`src/rtl/riscv_pkg.sv`:
```
// Shared core definitions: fetch FSM encoding, canonical NOP and the boot address.
package riscv_pkg;

   typedef enum logic [1:0] {
      S_REQ  = 2'd0,
      S_WAIT = 2'd1,
      S_HOLD = 2'd2
   } fetch_state_e;

   localparam logic [31:0] NOP_INST         = 32'h0000_0013;
   localparam logic [31:0] RESET_PC_DEFAULT = 32'h0000_0000;

   // Instructions are word aligned; low address bits of any redirect are dropped.
   function automatic logic [31:0] align4(input logic [31:0] addr);
      return {addr[31:2], 2'b00};
   endfunction

endpackage

```
`src/rtl/fetch_unit.sv`:
```
// Instruction fetch: one outstanding imem request, redirect on branch/jump,
// and a single-entry output register toward decode.
module fetch_unit
   import riscv_pkg::*;
#(
   parameter logic [31:0] RESET_PC = RESET_PC_DEFAULT
) (
   input  logic        clk,
   input  logic        rst_n,
   input  logic        branch_judge,
   input  logic [31:0] branch_target,
   input  logic        jump,
   input  logic [31:0] jump_target,
   output logic        imem_req,
   output logic [31:0] imem_addr,
   input  logic        imem_gnt,
   input  logic        imem_rvalid,
   input  logic [31:0] imem_rdata,
   output logic        if_valid,
   output logic [31:0] if_pc,
   output logic [31:0] if_inst,
   input  logic        if_ready
);

   fetch_state_e state_q, state_d;
   logic [31:0]  pc_q, pc_d;
   logic [31:0]  req_pc_q, req_pc_d;
   logic         kill_q, kill_d;
   logic         if_valid_q, if_valid_d;
   logic [31:0]  if_pc_q, if_pc_d;
   logic [31:0]  if_inst_q, if_inst_d;

   logic         redirect;
   logic [31:0]  target;

   // Branch wins over jump when both fire in the same cycle.
   assign redirect = branch_judge | jump;
   assign target   = align4(branch_judge ? branch_target : jump_target);

   always_comb begin
      state_d    = state_q;
      pc_d       = pc_q;
      req_pc_d   = req_pc_q;
      kill_d     = kill_q;
      if_valid_d = if_valid_q;
      if_pc_d    = if_pc_q;
      if_inst_d  = if_inst_q;
      case (state_q)
         S_REQ: begin
            if (imem_gnt) begin
               state_d  = S_WAIT;
               req_pc_d = pc_q;
               kill_d   = redirect;
               pc_d     = redirect ? target : pc_q + 32'd4;
            end else if (redirect) begin
               pc_d = target;
            end
         end
         S_WAIT: begin
            if (redirect) begin
               pc_d   = target;
               kill_d = 1'b1;
            end
            if (imem_rvalid) begin
               if (kill_q || redirect) begin
                  kill_d  = 1'b0;
                  state_d = S_REQ;
               end else begin
                  if_inst_d  = imem_rdata;
                  if_pc_d    = req_pc_q;
                  if_valid_d = 1'b1;
                  state_d    = S_HOLD;
               end
            end
         end
         S_HOLD: begin
            if (redirect) begin
               pc_d       = target;
               if_valid_d = 1'b0;
               state_d    = S_REQ;
            end else if (if_ready) begin
               if_valid_d = 1'b0;
               state_d    = S_REQ;
            end
         end
         default: state_d = S_REQ;
      endcase
   end

   always_ff @(posedge clk or negedge rst_n) begin
      if (!rst_n) begin
         state_q    <= S_REQ;
         pc_q       <= RESET_PC;
         req_pc_q   <= RESET_PC;
         kill_q     <= 1'b0;
         if_valid_q <= 1'b0;
         if_pc_q    <= 32'h0000_0000;
         if_inst_q  <= NOP_INST;
      end else begin
         state_q    <= state_d;
         pc_q       <= pc_d;
         req_pc_q   <= req_pc_d;
         kill_q     <= kill_d;
         if_valid_q <= if_valid_d;
         if_pc_q    <= if_pc_d;
         if_inst_q  <= if_inst_d;
      end
   end

   // Request is gated by reset so nothing is issued while the core is held.
   assign imem_req  = rst_n & (state_q == S_REQ);
   assign imem_addr = pc_q;
   assign if_valid  = if_valid_q;
   assign if_pc     = if_pc_q;
   assign if_inst   = if_inst_q;

endmodule
```
`config.mk`:
```
export PLATFORM = asap7
export DESIGN_NAME = fetch_unit
export DESIGN_NICKNAME = d
export VERILOG_FILES = /design/src/rtl/riscv_pkg.sv /design/src/rtl/fetch_unit.sv
export SDC_FILE = /design/constraint.sdc
export NUM_CORES = 1
export LEC_CHECK = 0
export BUFFER_PORTS_ARGS = -buffer_cell BUFx2_ASAP7_75t_R
export CAP_MARGIN = 20
export CORE_MARGIN = 0.5
export CORE_UTILIZATION = 55
export CORNER = BC
export DETAILED_ROUTE_END_ITERATION = 8
export HOLD_SLACK_MARGIN = 10.0
export PLACE_DENSITY_LB_ADDON = 0.1
export SETUP_SLACK_MARGIN = 15.0
export SLEW_MARGIN = 20
export SYNTH_ARGS = -nofsm -noshare
export SYNTH_HDL_FRONTEND = slang
export SYNTH_SLANG_ARGS = --single-unit
```
`constraint.sdc`:
```
# times in ps, capacitances in fF
create_clock -name clk -period 260 [get_ports clk]
set_clock_uncertainty 5 [all_clocks]
set_input_delay 26 -clock clk [delete_from_list [all_inputs] [get_ports clk]]
set_output_delay 26 -clock clk [all_outputs]
set_load 2 [all_outputs]
```
==> out/summary.md <==
The run finished with clean final reports. In this run the tool buffered the top-level ports with 196 buffer cells. The run gives 0 as the sum of overflow across all layers after global routing.

The final routed DRC violation total came out at 0. The layout has 808 filler cells. The total CTS buffers was 17.

Summing over every cut layer, the via total after detailed routing is 9319. At the worst endpoint, the required time is 301 ps. The starting density of the core was 0.564; the maximum vdd ir drop was 7.82 mV. Clock tree synthesis found a total of 132 sinks.

The die height works out to 14.5 um. The number of setup violations in the final report was 0; the count of antenna diodes in the layout was 0. The run gives 0 as the number of failing hold endpoints at the final stage. The sequential cell area in the final layout came out at 50.0 sq um.

The clock root buffer was BUFx4. Dividing the detail-routed via count by the number of cells gives 6.75. The flip-flop cell with the highest count after synthesis is DFFASRHQNx1.

The relative contribution of the clock network to total power was 0.238; the global routing usage summed across all routing layers was 0.151. The net switching power of the design came out at 1.09 mW. The post-route total power came out at 3.30 mW. The cell count after synthesis came out at 694.

The sequential cell area fraction in the yosys report is 0.499. Kind of critical path: flip-flop to flip-flop. The clock reaches the later pin of the worst-skew pair after 62 ps. The top cell type's share of synthesized area was 0.499; the wire length of the first global-routing pass was 4.04 mm.

The tightest hold margin was 10.7 ps. The die covers 210 sq um. The end of the worst hold path was imem_addr[6]. The region available for standard cell placement spans 178 sq um. The peak per-stage delay on the critical path works out to 46 ps. Along the worst path, the maximum fanout reaches 16. Ranked by total cell area, the synthesized netlist is headed by DFFASRHQNx1 50%, OA21x2 7.5%, NAND2x1 6.9%. Summed over all layers, the routed wires come to 2.60 mm. The worst setup path is captured at a flip-flop. Count of placed standard cells in the final layout, fillers left out: 1380. The worst hold-check path type is primary input to flip-flop. Detailed placement ended at an HPWL of 1.67 mm. Summed over all cells, the static leakage comes to 71.6 nW. The cell area that synthesis handed to floorplanning was 100 sq um. The worst hold path begins at jump_target[6].

Across the run, the number of max-cap violations was 0. The pre-antenna-repair detailed-routing pass consisted of 6 iterations. The net switching share of the total power works out to 0.329.

The final routed wire length divided by cell count was 1.89 um. Total count of max-transition violations in the final report: 0. The endpoint of the most critical register-to-register path is imem_addr[3]. The via count of the first global-routing pass is 8429. Along the worst hold path, the cell count comes to 6. The minimum period implied by the final worst setup slack is 242 ps. The synthesized netlist contains 30 unique library cells. Measured in cells, the most critical reg-to-reg path has a length of 9. The tools report the total instance count after detailed placement as 1099. STA classifies the critical path startpoint as a flip-flop.

The number of synthesized register bits was 132; the final weighted congestion in routability-driven placement was 0.616. For the utilization after layout, the log shows 0.819. TritonCTS built the clock tree. The logs give 283 ps for the worst endpoint data arrival time and 1 for the synthesis warning total. Setup repair after global routing left no endpoint under its margin. After detailed routing, the M3 layer carries 1.31 mm of wire. Combinational cell fraction of total power: 0.371. Among all stages on the critical path, the largest delay is contributed by DFFASRHQNx1.

In this run the core area contains 49 standard-cell rows. The final clock period utilization by the worst path was 0.932; the measured slew at the worst slew-check pin was 111 ps. For this block, the initial DRC count from the detailed router was 268. Total length of routed M4 wires: 359 um.

The final layout contains 1372 nets. The run gives 201 as the number of primary I/O pins. The logs give 2.22 mW for the internal portion of total power and 18 ps for the slack of the worst reg-to-reg path. The logs give 2 for the maximum buffer depth of the clock tree and 0 for the post-detailed-route count of antenna-violating nets.

The largest area contributor in the netlist is DFFASRHQNx1. Setup total negative slack on the finished layout was measured at 0 ps. From left edge to right edge, the die measures 14.5 um. The logs give 67 for the maximum number of pins on one net before global-route repair and 42.2 sq um for the area of the multi-input gates.

The CTS H-tree depth was 4. After clock tree synthesis, the clock-pin slew on the worst setup and hold paths is 12 ps. For the M2 wire length, the log shows 830 um. The tightest slew margin relative to the limit is 0.653. For this design the ratio of total power to cell area is 22700 nW/um^2.

The proportion of register bits with asynchronous set or reset after synthesis is 1.00. Traced cell by cell, the critical path runs through BUFx3 > BUFx3 > OR2x2 > NAND2x1 > AND3x1 > AO221x1 > BUFx2 > OA21x2 > BUFx2. The area growth from synthesis to layout is 45.2%.

The share of power burned in registers was 0.391; the average cell area after synthesis was 0.145 sq um. For this run, the top clock speed supported by timing is 4130 MHz. The tools report the launch point of the worst reg-to-reg path as state_q[0].

Ratio of cells with drive above 1 in the final layout: 0.473.
-- cells in the mapped netlist, types with 4 or more instances --
cell,instances
AND3x1,38
BUFx3,6
AOI21x1,4
INVx1,101
OR3x1,17
AO32x1,4
OR4x1,27
NOR2x1,6
NAND2x1,79
AOI22x1,22
AND2x2,13
OR5x1,13
AO21x1,61
OR2x2,7
DFFASRHQNx1,132
OAI21x1,12
BUFx2,43
AOI221x1,10
AO221x1,6
OA21x2,74
-- layout make-up --
class                   instances  share of cell area
clock buffers                  22              0.0281
clock inverters                10             0.00600
inverters                     101              0.0303
multi-input cells             410               0.290
flip-flops and latches        132               0.343
well taps                      98              0.0196
tie cells                     132              0.0396
repair buffers                475               0.243
-- layer usage --
layer / global-route usage / up-vias / part of all wire
M1: - / 3390 / -
M2: 0.355 / 4900 / 0.32
M3: 0.301 / 875 / 0.50
M4: 0.0396 / 152 / 0.14
M5: 0.0463 / 2 / 0.040
M6: 0 / 0 / 0
M7: 0 / - / 0
-- registers in the layout, summed over array words and instances (netlist names) --
signal,flops
state_q,2
if_inst,32
kill_q,1
if_pc,32
req_pc_q,32
if_valid,1
imem_addr,32
-- metrics by stage --
step                setup WS, ps  instance area (sq um)
floorplan                   38.0                    106
global placement            19.9                    123
detailed placement          17.3                    123
CTS                         15.9                    144
global route                13.3                    146
finish                      17.6                    146
-- cell families (layout without fill, tap and decap cells) --
family	count (synthesis)	count (layout)	share of synthesized area
xor+xnor	1	1	0.00160
other cells	1	132	0.000436
simple gates	204	204	0.188
compound gates	205	205	0.230
buf+inv	151	608	0.0819
flops	132	132	0.499
-- layout by cell type, fill, tap and decap left out, types with 10 or more instances in the layout --
| cell | instances |
|---|---|
| AOI221x1 | 10 |
| OR3x1 | 17 |
| NAND2x1 | 79 |
| DFFASRHQNx1 | 132 |
| INVx1 | 101 |
| AOI22x1 | 22 |
| OR4x1 | 27 |
| AO21x1 | 61 |
| BUFx3 | 31 |
| OA21x2 | 74 |
| OR5x1 | 12 |
| AND3x1 | 38 |
| AND2x2 | 13 |
| OAI21x1 | 12 |
| BUFx10 | 16 |
| BUFx2 | 440 |
| TIEHIx1 | 132 |
-- worst max-delay path, delay by kind of cell, from the launching register on --
| family | cells | cell delay [ps] |
|---|---|---|
| AO/OA/AOI/OAI | 2 | 31 |
| buffers and inverters | 4 | 63 |
| flip-flops | 1 | 46 |
| AND/OR/NAND/NOR | 3 | 78 |
-- power by group through the flow --
stage               logic (mW)  registers [mW]  clock network (mW)
detailed placement        1.11            1.30                   0
finish                    1.23            1.29               0.785
global route              1.28            1.30               0.813
floorplan                0.760            1.28                   0
global placement          1.10            1.30                   0
CTS                       1.20            1.29               0.786
-- worst max path at each step --
| stage | from | to | slack (ps) | cells past startpoint |
|---|---|---|---|---|
| after floorplan | imem_addr[11] | imem_addr[28] | 38 | 6 |
| after global placement | state_q[0] | state_q[1] | 20 | 6 |
| after detailed placement | state_q[0] | state_q[1] | 17 | 6 |
| after CTS | imem_addr[10] | imem_addr[30] | 16 | 6 |
| after global routing | state_q[0] | imem_addr[3] | 13 | 9 |
| final | state_q[0] | imem_addr[3] | 18 | 9 |
-- what timing repair did --
item / 4_1_cts / 5_1_grt
endpoints found under the setup margin: 0 / 40
setup buffers: 0 / 6
hold buffers: 228 / 15
gates resized for setup: 0 / 2
endpoints found under the hold margin: 117 / 14
Power figures use the tool's default switching activity.
